File: src/rtl/fifo_rd_framer_pkg.sv
// Shared types for the FIFO read-side framer: word width, FSM states, output beat payload.
package fifo_rd_framer_pkg;

   localparam int unsigned DW          = 16;
   localparam int unsigned FRAME_CNT_W = 16;

   typedef enum logic [1:0] {
      IDLE = 2'd0,
      DATA = 2'd1,
      CSUM = 2'd2
   } state_t;

   typedef struct packed {
      logic [DW-1:0] data;
      logic          sop;
      logic          eop;
   } beat_t;

endpackage

File: src/rtl/fifo_rd_framer_skid_buf2.sv
// Two-entry in-order buffer; head is the oldest entry, push and pop may coincide.
module fifo_rd_framer_skid_buf2
   import fifo_rd_framer_pkg::*;
(
   input  logic          clk,
   input  logic          rst,
   input  logic          push,
   input  logic          pop,
   input  logic [DW-1:0] din,
   output logic [1:0]    occ,
   output logic [DW-1:0] head
);

   logic [DW-1:0] mem0;
   logic [DW-1:0] mem1;
   logic          pop_ok;

   assign pop_ok = pop && (occ != 2'd0);
   assign head   = mem0;

   always_ff @(posedge clk or posedge rst) begin
      if (rst) begin
         occ  <= 2'd0;
         mem0 <= '0;
         mem1 <= '0;
      end else begin
         case ({push, pop_ok})
            2'b10: begin
               if (occ == 2'd0) begin
                  mem0 <= din;
                  occ  <= 2'd1;
               end else if (occ == 2'd1) begin
                  mem1 <= din;
                  occ  <= 2'd2;
               end
            end
            2'b01: begin
               mem0 <= mem1;
               occ  <= occ - 2'd1;
            end
            2'b11: begin
               // occupancy unchanged; the new word lands behind whatever stays
               if (occ == 2'd1) begin
                  mem0 <= din;
               end else begin
                  mem0 <= mem1;
                  mem1 <= din;
               end
            end
            default: ;
         endcase
      end
   end

endmodule

File: src/rtl/fifo_rd_framer.sv
// Pops words from the async FIFO read port and emits frames of up to BURST_LEN words
// followed by a wrap-around checksum beat; partial frames close after an idle timeout.
module fifo_rd_framer
   import fifo_rd_framer_pkg::*;
#(
   parameter int unsigned BURST_LEN = 8,
   parameter int unsigned TIMEOUT   = 64
) (
   input  logic                   clk_rd,
   input  logic                   rst_r,
   input  logic                   fifo_empty,
   output logic                   fifo_re,
   input  logic [DW-1:0]          fifo_dout,
   output logic                   m_valid,
   input  logic                   m_ready,
   output logic [DW-1:0]          m_data,
   output logic                   m_sop,
   output logic                   m_eop,
   output logic [FRAME_CNT_W-1:0] frame_cnt
);

   localparam int unsigned CW = $clog2(BURST_LEN + 1);
   localparam int unsigned IW = $clog2(TIMEOUT + 1);

   state_t        state;
   state_t        state_nx;
   beat_t         beat;
   logic          valid;
   logic [CW-1:0] rd_cnt;
   logic [CW-1:0] wd_cnt;
   logic [IW-1:0] idle_cnt;
   logic [DW-1:0] csum;
   logic          inflight;
   logic [1:0]    occ;
   logic [DW-1:0] head;
   logic          pop;
   logic          idle;
   logic          csum_done;
   logic [2:0]    credit_used;

   fifo_rd_framer_skid_buf2 u_buf (
      .clk  (clk_rd),
      .rst  (rst_r),
      .push (inflight),
      .pop  (pop),
      .din  (fifo_dout),
      .occ  (occ),
      .head (head)
   );

   assign pop         = (state == DATA) && (occ != 2'd0) && m_ready;
   assign csum_done   = (state == CSUM) && m_ready;
   assign idle        = (occ == 2'd0) && !inflight && fifo_empty;
   assign credit_used = 3'(occ) + 3'(inflight) - 3'(pop);

   // Read credit: never more than two words held or in flight after this cycle.
   assign fifo_re = !rst_r && !fifo_empty && (state != CSUM) &&
                    (rd_cnt < CW'(BURST_LEN)) && (credit_used < 3'd2);

   always_ff @(posedge clk_rd or posedge rst_r) begin
      if (rst_r) begin
         state <= IDLE;
      end else begin
         state <= state_nx;
      end
   end

   always_comb begin
      state_nx  = state;
      valid     = 1'b0;
      beat      = '0;
      beat.data = head;
      case (state)
         IDLE: begin
            if (occ != 2'd0) begin
               state_nx = DATA;
            end
         end
         DATA: begin
            valid    = (occ != 2'd0);
            beat.sop = valid && (wd_cnt == '0);
            if (pop && (wd_cnt == CW'(BURST_LEN - 1))) begin
               state_nx = CSUM;
            end else if ((idle_cnt == IW'(TIMEOUT)) && (wd_cnt != '0)) begin
               state_nx = CSUM;
            end
         end
         CSUM: begin
            valid     = 1'b1;
            beat.data = csum;
            beat.eop  = 1'b1;
            if (m_ready) begin
               state_nx = IDLE;
            end
         end
         default: state_nx = IDLE;
      endcase
   end

   assign m_valid = valid;
   assign m_data  = beat.data;
   assign m_sop   = beat.sop;
   assign m_eop   = beat.eop;

   // Frame counters, checksum and the one-cycle read-latency tracker.
   always_ff @(posedge clk_rd or posedge rst_r) begin
      if (rst_r) begin
         inflight  <= 1'b0;
         rd_cnt    <= '0;
         wd_cnt    <= '0;
         idle_cnt  <= '0;
         csum      <= '0;
         frame_cnt <= '0;
      end else begin
         inflight <= fifo_re;
         if (fifo_re) begin
            rd_cnt <= rd_cnt + CW'(1);
         end
         if (pop) begin
            wd_cnt <= wd_cnt + CW'(1);
            csum   <= csum + head;
         end
         if (!idle) begin
            idle_cnt <= '0;
         end else if (idle_cnt != IW'(TIMEOUT)) begin
            idle_cnt <= idle_cnt + IW'(1);
         end
         if (csum_done) begin
            frame_cnt <= frame_cnt + FRAME_CNT_W'(1);
            csum      <= '0;
            wd_cnt    <= '0;
            rd_cnt    <= '0;
            idle_cnt  <= '0;
         end
      end
   end

endmodule
File: config.mk
export PLATFORM = ihp-sg13g2
export DESIGN_NAME = fifo_rd_framer
export DESIGN_NICKNAME = d
export VERILOG_FILES = /design/src/rtl/fifo_rd_framer_pkg.sv /design/src/rtl/fifo_rd_framer_skid_buf2.sv /design/src/rtl/fifo_rd_framer.sv
export SDC_FILE = /design/constraint.sdc
export NUM_CORES = 1
export LEC_CHECK = 0
export BUFFER_PORTS_ARGS = -buffer_cell sg13g2_buf_2
export CAP_MARGIN = 40
export CORE_AREA = 25 25 177 135
export DETAILED_ROUTE_END_ITERATION = 8
export DIE_AREA = 0 0 202 160
export GPL_TIMING_DRIVEN = 0
export PLACE_DENSITY_LB_ADDON = 0.05
export SLEW_MARGIN = 30
export SYNTH_ARGS = -nofsm -noshare
export SYNTH_HDL_FRONTEND = slang
export SYNTH_SLANG_ARGS = --single-unit
File: constraint.sdc
create_clock -name clk_rd -period 6.8 [get_ports clk_rd]
set_input_delay 0.34 -clock clk_rd [delete_from_list [all_inputs] [get_ports clk_rd]]
set_output_delay 0.34 -clock clk_rd [all_outputs]
set_load 0.01 [all_outputs]
# After elaboration in Yosys (flattened, before gate mapping)
# Index checks and enable logic that the tools add are counted.
# op_classes
n_addsub	8
order_cmp	2
eq_ne	18
mux	27
reduce_logical	30
# ops
op	n
two-way mux 16 bit	7
one-hot mux 16 bit (3 select lines)	1
one-hot mux 16 bit (2 select lines)	1
two-way mux 7 bit	3
adder 16 x 1 -> 16 bit (second input constant)	1
adder 16 bit	1
two-way mux 4 bit	4
logical AND 1 bit	13
two-way mux 2 bit	6
inequality test 2 bit (second input constant)	6
nonzero test 2 bit	5
adder 4 x 1 -> 4 bit (second input constant)	2
adder 7 x 1 -> 7 bit (second input constant)	1
equality test 7 bit (second input constant)	1
inequality test 7 bit (second input constant)	1
equality test 2 x 1 -> 1 bit (second input constant)	3
equality test 2 bit (second input constant)	3
inequality test 3 x 1 -> 1 bit (second input constant)	2
one-hot mux 2 bit (3 select lines)	1
AND reduction 3 bit	2
equality test 4 x 3 -> 1 bit (second input constant)	1
zero test 2 bit	2
zero test 4 bit	1
less-than comparator 4 bit (second input constant)	1
12 further kinds	16
# totals
register_bits	84
inputBits	20
output_inout_bits	36

# Depth between registers and ports, before layout
# Gate-level depths: netlist of the first run.
# depth
depth_word	8
ltp_mapped	12
mapped_depth_nobuf	10

# Cells and area by module
# Synthesis of the first run repeated with hierarchy kept, for this count alone.
# hier_totals
cells_unflattened	524
hier_area_um2	8834.2
# by_module_without_submodules
module	n_inst	cells_each	area_per_inst_um2	seq_area_each_um2
fifo_rd_framer	1	344	5352.3	2449.4
fifo_rd_framer_skid_buf2	1	180	3481.8	1665.6

# Worst setup path before layout of the first run
# Ideal clock, no wire load.
# synth_timing
kind	input -> register
start	in rst_r
end	reg rd_cnt[2]
setup_time_ns	0.122
arrival_ns	2.394
t_required_ns	6.678
path_slack_ns	4.284
cell_stages	7
path_buffers	0
cell_sequence	inv_1 > nand3_1 > a21oi_1 > and2_1 > nand2_1 > xor2_1 > nor2_1
# synth_via
elab_chain_cells	6
# synth_rtl
element	line_no	text
start, declared	fifo_rd_framer.sv:10	input logic rst_r,
zero test 1 bit (no source line)	-	
logical AND 1 bit (3 in series)	fifo_rd_framer.sv:57	assign fifo_re = !rst_r && !fifo_empty && (state != CSUM) &&
logical AND 1 bit	fifo_rd_framer.sv:58	(rd_cnt < CW'(BURST_LEN)) && (credit_used < 3'd2);
net fifo_re	fifo_rd_framer.sv:12	output logic fifo_re,
nonzero test 2 bit (no source line)	-	
end signal, assigned	fifo_rd_framer.sv:117	rd_cnt <= rd_cnt + CW'(1);
end, declared	fifo_rd_framer.sv:29	logic [CW-1:0] rd_cnt;
# The timed path passes the listed nets, and every way through them passes these cells.
# A chain may end at the register's enable or synchronous reset.

# Worst setup path in the final report of the first run
# layout_timing
start	reg state[0]
end	reg u_buf.mem0[3] (netlist: u_buf.head[3])
# layout_via
elab_chain_cells	7
word_cells_on_any_way	11
# layout_rtl
element	line_no	text
start, declared	fifo_rd_framer.sv:25	state_t state;
start signal, assigned	fifo_rd_framer.sv:64	state <= state_nx;
equality test 2 x 1 -> 1 bit *	fifo_rd_framer.sv:51	assign pop = (state == DATA) && (occ != 2'd0) && m_ready;
logical AND 1 bit * (2 in series)	fifo_rd_framer.sv:51	
logical AND 1 bit *	fifo_rd_framer_skid_buf2.sv:18	assign pop_ok = pop && (occ != 2'd0);
equality test 2 bit or equality test 2 x 1 -> 1 bit (tied branches)	fifo_rd_framer_skid_buf2.sv:27	case ({push, pop_ok})
inequality test 2 bit (no source line) or nonzero test 3 bit (tied branches)	-	
AND reduction 2 bit (no source line)	-	
end signal, assigned	fifo_rd_framer_skid_buf2.sv:30	mem0 <= din;
end signal, assigned	fifo_rd_framer_skid_buf2.sv:38	mem0 <= mem1;
end signal, assigned	fifo_rd_framer_skid_buf2.sv:44	mem0 <= din;
end, declared	fifo_rd_framer_skid_buf2.sv:14	logic [DW-1:0] mem0;
# Mark *: on every way between the ends. The rest lies on a longest branch, timed or not.

==> impl_metrics.py, run 1 <==
metrics = {
    "logic_synthesis": {
        "ys_ff_latch": 84,
        "yosys.area.top_type": "dfrbpq_1",
        "syn-instance-count": 500,
        "synth_top_area_share_pct": 47.0,
        "syn_area_per_cell_um2": 17.5,
        "netlist_area_um2": 8750,
        "netlist_top_cells_area": "dfrbpq_1 47%, mux2_1 11%, xnor2_1 5.1%, o21ai_1 5.1%, nand2_1 4.0%",
        "syn_nets": 520,
        "synth_ff_type": "dfrbpq_1",
        "ys_seq_area_share_pct": 47.0,
        "synthDistinctLibCells": 33,
        "ys.warnings.count": 1,
    },
    "worst_setup_path": {
        "ff2ff_setup_slack_ns": 4.79,
        "path_cells": "nor2b_1 > nor2b_1 > and2_1 > buf_1 > a21o_1 > buf_1 > buf_1 > buf_2 > buf_1 > mux2_1",
        "crit_buf_inv": 5,
        "cp_data_required_time_ns": 6.98,
        "start_kind": "register",
        "rr_endpoint": "u_buf.head[3]$_DFFE_PP0P_",
        "cp_max_fo": 8,
        "slowest_stage": "buf_1",
        "reg2reg_depth": 10,
        "r2r-start": "state[0]$_DFFE_PP0P_",
        "critPathMaxStageDelay_ns": 0.26,
        "path_delay_family": "buffers and inverters",
        "arrival_ns": 2.19,
        "critical_path_class": "reg -> reg",
        "cp-end-kind": "register",
        "cpMostUsedCell": "buf_1",
    },
    "timing": {
        "rsz0062_at_grt": "false",
        "drv_slew": 0,
        "fin_setup_tns_ns": 0,
        "fmax_mhz": 497,
        "period_minus_slack_ns": 2.01,
        "period_share_pct": 29.6,
        "slew_headroom_pct": 88.1,
        "worstMarginPinSlew_ns": 0.298,
        "hold_viol": 0,
        "fin_skew_ns": 0.00320,
        "fanout_violations": 1,
        "setup_viol": 0,
    },
    "drt": {
        "drt_wl_total_mm": 16.8,
        "drtIter0Drc": 182,
        "vias": 3735,
        "via_per_inst": 6.05,
        "metal3_length_mm": 7.98,
        "wl_metal4_um": 331,
        "wl_metal2_mm": 8.50,
        "antenna_left": 0,
        "wl_per_cell_um": 27.2,
        "drc": 0,
        "drtPass1Iterations": 4,
    },
    "min_path": {
        "holdCritPathClass": "in -> reg",
        "hp-start": "fifo_dout[6]",
        "hold_depth": 2,
        "hold_end": "u_buf.mem1[6]$_DFFE_PP0P_",
    },
    "floorplanning": {
        "taps": 0,
        "rows": 28,
        "die_w_um": 202,
        "core_area_um2": 16000,
        "io_pins": 56,
        "dieArea_um2": 32300,
        "start_util_pct": 54.7,
        "die_h_um": 160,
    },
    "global_routing": {
        "grt_start_max_net_pins": 17,
        "antenna_found_initial": 0,
        "use_metal4_pct": 0,
        "top_usage_layer": "Metal2",
        "grt_pass1_wl_mm": 26.3,
        "grt_pass1_vias": 3923,
        "gr-total-overflow": 0,
        "grt_use_total_pct": 7.13,
        "grtUsagemetal2_pct": 16.6,
        "metal3_usage_pct": 12.3,
    },
    "cts": {
        "clockRootBuffer": "buf_8",
        "clock_latency_ns": 0.29,
        "cts_tree": "built",
        "cts_made_buffers": 17,
        "hold_buffers": 0,
        "clock-sinks": 84,
        "cts_resized": 0,
        "htreeDepth": 4,
        "clk_path_buf_depth": 2,
        "clk_pin_slew_ns": 0.03,
        "postCtsSetupBuffers": 0,
    },
    "pwr": {
        "leakage_nw": 427,
        "ir_worst_vdd_uv": 1750,
        "p_total_mw": 2.25,
        "power_density_nw_per_um2": 219,
    },
    "cells_and_area": {
        "layout_commonest_cell": "dfrbpq_1",
        "final_area_um2": 10300,
        "nNetsFinal": 627,
        "antenna_cells": 0,
        "final_cell_mix": "84 x dfrbpq_1, 58 x buf_2, 55 x mux2_1",
        "area_growth_pct": 17.8,
        "drive_gt1_share_pct": 17.2,
        "fill_cells": 814,
    },
    "place": {
        "dp_hpwl_mm": 13.2,
        "port_buffers": 55,
        "gp_congestion": 0.470,
        "place_area_um2": 9490,
    },
    "status": {
        "violations": "max-fanout violations",
        "status": "complete, but fails checks",
    },
    "run": {
        "drv_cap": 0,
    },
}
[worst reg2reg max path, stage by stage (launching register included)]
cell	delay [ns]
dfrbpq_1	0.20
nor2b_1	0.16
nor2b_1	0.21
and2_1	0.13
buf_1	0.11
a21o_1	0.09
buf_1	0.15
buf_1	0.26
buf_2	0.17
buf_1	0.22
mux2_1	0.21
[routing by layer]
| metal | part of all wire (%) | vias up |
|---|---|---|
| Metal1 | - | 1978 |
| Metal2 | 51 | 1695 |
| Metal3 | 47 | 62 |
| Metal4 | 2.0 | 0 |
| Metal5 | 0 | - |
[cells by family after synthesis]
group / share of synthesized area, %
buf+inv: 6.86
flops: 47.0
mux: 11.9
simple gates: 16.5
compound gates: 9.91
xor+xnor: 7.80
[layout make-up]
class	count	area, um2	share of cell area [%]
Inverter	20	112	1.09
Sequential cell	84	4120	39.9
Buffer	36	488	4.74
Multi-Input combinational cell	360	4030	39.2
Clock inverter	12	65.3	0.634
Clock buffer	17	749	7.27
Timing Repair Buffer	88	738	7.17
[state kept, by name, summed over array words and instances, names as in the netlist]
register and flops:
state 2, u_buf.occ 2, wd_cnt 4, frame_cnt 16, csum 16, u_buf.head 16, idle_cnt 7, rd_cnt 4
u_buf.mem1 16, inflight 1
[metrics by stage]
stage | cells | utilization, % | worst slack (ns) | hold slack, ns
global placement | 555 | 57.8 | 3.67 | 0.247
finish | 617 | 64.4 | 4.79 | 0.246
global route | 617 | 64.4 | 4.62 | 0.220
floorplan | 500 | - | 4.28 | 0.240
CTS | 617 | 64.4 | 4.76 | 0.226
detailed placement | 588 | 59.3 | 4.80 | 0.271
[cell usage after synthesis (2+ instances only)]
library cell,number
dfrbpq_1,84
mux2_1,55
o21ai_1,49
nand2_1,48
nor2_1,37
xnor2_1,31
nand3_1,21
inv_1,18
a21oi_1,17
xor2_1,16
and2_1,15
buf_1,15
a21o_1,10
buf_8,10
nand4_1,10
or2_1,9
buf_4,8
nor3_1,6
a221oi_1,5
a22oi_1,5
nor2_2,5
nor2b_1,4
or3_1,4
buf_2,3
nand2b_1,3
nor4_1,3
inv_2,2
mux2_2,2
[worst max path at each step]
stage,start,endpoint,cells past startpoint
2_1_floorplan,rst_r,rd_cnt[2]$_DFFE_PP0P_,7
3_3_place_gp,rst_r,rd_cnt[2]$_DFFE_PP0P_,8
3_5_place_dp,state[0]$_DFFE_PP0P_,u_buf.head[5]$_DFFE_PP0P_,10
4_1_cts,state[0]$_DFFE_PP0P_,u_buf.head[3]$_DFFE_PP0P_,10
5_1_grt,state[0]$_DFFE_PP0P_,u_buf.head[2]$_DFFE_PP0P_,10
6_report,state[0]$_DFFE_PP0P_,u_buf.head[3]$_DFFE_PP0P_,10
[where the power goes]
group / switching (mW) / internal, mW
logic: 0.375 / 0.376
registers: 0.0829 / 0.902
clock network: 0.160 / 0.357
total: 0.619 / 1.64
Note: power is estimated with default switching activity, not from simulation.
==> run 2, diff against run 1 <==
==> constraint.sdc (replaced) <==
create_clock -name clk_rd -period 2 [get_ports clk_rd]
set_input_delay 0.1 -clock clk_rd [delete_from_list [all_inputs] [get_ports clk_rd]]
set_output_delay 0.1 -clock clk_rd [all_outputs]
set_load 0.01 [all_outputs]
==> run 2 against run 1 <==
The flow still finishes with violations (max-fanout violations). Final area grew 2.6%. Die area stayed put. Sequential power rose to 3.4 times the previous value. Sequential share of layout area down 0.99 points. Critical endpoint is now csum[15]$_DFFE_PP0P_. Highest routed layer unchanged.
==> impl_metrics.py, run 2 (synthesized netlist as in run 1, its figures left out) <==
metrics = {
    "status": {
        "status": "complete, but fails checks",
        "violations": "max-fanout violations",
    },
    "floorplanning": {
        "io_pins": 56,
        "core_area_um2": 16000,
        "die_h_um": 160,
        "taps": 0,
        "dieArea_um2": 32300,
        "die_w_um": 202,
        "start_util_pct": 54.7,
        "rows": 28,
    },
    "global_routing": {
        "grt_pass1_vias": 4081,
        "grt_pass1_wl_mm": 27.2,
        "gr-total-overflow": 0,
        "grt_use_total_pct": 7.34,
        "antenna_found_initial": 0,
        "grt_start_max_net_pins": 17,
    },
    "drt": {
        "drtPass1Iterations": 4,
        "metal3_length_mm": 8.10,
        "drc": 0,
        "wl_per_cell_um": 27.1,
        "wl_metal2_mm": 8.53,
        "via_per_inst": 6.10,
        "drtIter0Drc": 259,
        "antenna_left": 0,
        "drt_wl_total_mm": 17.2,
        "wl_metal4_um": 530,
        "vias": 3861,
    },
    "worst_setup_path": {
        "ff2ff_setup_slack_ns": 0.04,
        "crit_start": "csum[1]$_DFFE_PP0P_",
        "start_kind": "register",
        "cp_data_required_time_ns": 2.18,
        "worstSetupEndpoint": "csum[15]$_DFFE_PP0P_",
        "rr_endpoint": "csum[15]$_DFFE_PP0P_",
        "slowest_stage": "dfrbpq_1",
        "path_depth": 11,
        "arrival_ns": 2.14,
        "cp_max_fo": 6,
        "path_cells": "nor2_2 > o21ai_1 > a21o_1 > buf_8 > nand4_1 > nand4_1 > nand3_1 > a221oi_1 > xnor2_1 > mux2_1 > a21o_1",
        "critical_path_class": "reg -> reg",
        "reg2reg_depth": 11,
        "r2r-start": "csum[1]$_DFFE_PP0P_",
        "path_delay_family": "compound AO/OA/AOI/OAI gates",
        "critPathMaxStageDelay_ns": 0.25,
        "crit_buf_inv": 1,
        "cp-end-kind": "register",
    },
    "timing": {
        "final.setup.worst_slack_ns": 0.0432,
        "fmax_mhz": 511,
        "slew_headroom_pct": 88.1,
        "drv_slew": 0,
        "hold_viol": 0,
        "period_minus_slack_ns": 1.96,
        "period_share_pct": 97.8,
        "fin_setup_tns_ns": 0,
        "fanout_violations": 1,
        "setup_viol": 0,
        "rsz0062_at_grt": "true",
        "worstMarginPinSlew_ns": 0.298,
        "worst_hold_slack_ns": 0.0176,
        "fin_skew_ns": 0.00489,
    },
    "cts": {
        "htreeDepth": 4,
        "cts_made_buffers": 17,
        "clk_pin_slew_ns": 0.03,
        "cts_tree": "built",
        "clockRootBuffer": "buf_8",
        "clk_path_buf_depth": 2,
        "clock-sinks": 84,
        "clock_latency_ns": 0.30,
    },
    "pwr": {
        "p_total_mw": 7.73,
        "leakage_nw": 421,
        "power_density_nw_per_um2": 732,
        "ir_worst_vdd_uv": 8790,
    },
    "place": {
        "port_buffers": 55,
        "placed_cells": 588,
        "gp_congestion": 0.468,
        "post-place-ws_ns": 0.00945,
        "dp_hpwl_mm": 13.1,
    },
    "cells_and_area": {
        "regArea_um2": 4120,
        "final_cell_mix": "84 x dfrbpq_1, 66 x buf_2, 55 x mux2_1",
        "antenna_cells": 0,
        "fin_cells": 633,
        "drive_gt1_share_pct": 18.3,
        "nNetsFinal": 643,
        "multiInputGateArea_um2": 4040,
        "fill_cells": 770,
        "area_growth_pct": 20.8,
        "layout_commonest_cell": "dfrbpq_1",
    },
    "run": {
        "drv_cap": 0,
    },
    "min_path": {
        "holdCritPathClass": "in -> reg",
        "hp-start": "fifo_dout[7]",
    },
}
==> run 2: layer usage <==
metal	vias up	part of all wire (%)	GRT usage, %
Metal4	0	3.1	0.0405
Metal2	1749	50	17.3
Metal1	2020	-	-
Metal3	92	47	12.5
Metal5	-	0	0
==> run 2: worst min path at each step <==
stage | to | slack, ns | cells after the start
floorplan | state[1]$_DFFE_PP0P_ | 0.18 | 1
global placement | state[0]$_DFFE_PP0P_ | 0.25 | 1
detailed placement | state[0]$_DFFE_PP0P_ | 0.26 | 1
CTS | u_buf.mem1[13]$_DFFE_PP0P_ | 0.0005 | 2
global route | u_buf.mem1[3]$_DFFE_PP0P_ | 0.003 | 2
finish | u_buf.mem1[7]$_DFFE_PP0P_ | 0.02 | 2
==> run 2: metrics by stage <==
stage          cell area (um2)  util [%]
3_3_place_gp              9250      57.8
5_1_grt                  10600      66.0
4_1_cts                  10500      65.5
3_5_place_dp              9490      59.3
6_report                 10600      66.0
2_1_floorplan             8750         -
==> run 2: where the power goes <==
part           switching, mW  internal [mW]
Combinational           1.30           1.31
Sequential             0.289           3.07
Clock                  0.555           1.21
==> run 2: cell type report <==
cell class,instances,share of cell area [%]
sequential,84,38.9
clock inverter,12,0.618
timing repair buffer,105,9.50
clock buffer,17,7.09
buffer,35,4.55
multi-input combinational,360,38.2
inverter,20,1.08
==> run 2: worst register-to-register path: cells and delay by family, from the launching register on <==
family,cells,stage delay (ns)
DFF,1,0.25
AOI/OAI and AO/OA,4,0.76
and+or+nand+nor,4,0.44
muxes,1,0.18
buffers and inverters,1,0.09
xor gates and xnor gates,1,0.13
==> run 2: timing repair <==
action / in CTS / in global routing
resized for setup: 1 / 7
endpoints found under the setup margin: 4 / 30
setup buffers: 0 / 3
hold buffers: 11 / 3
pin swaps: 0 / 4
endpoints found under the hold margin: 11 / 3
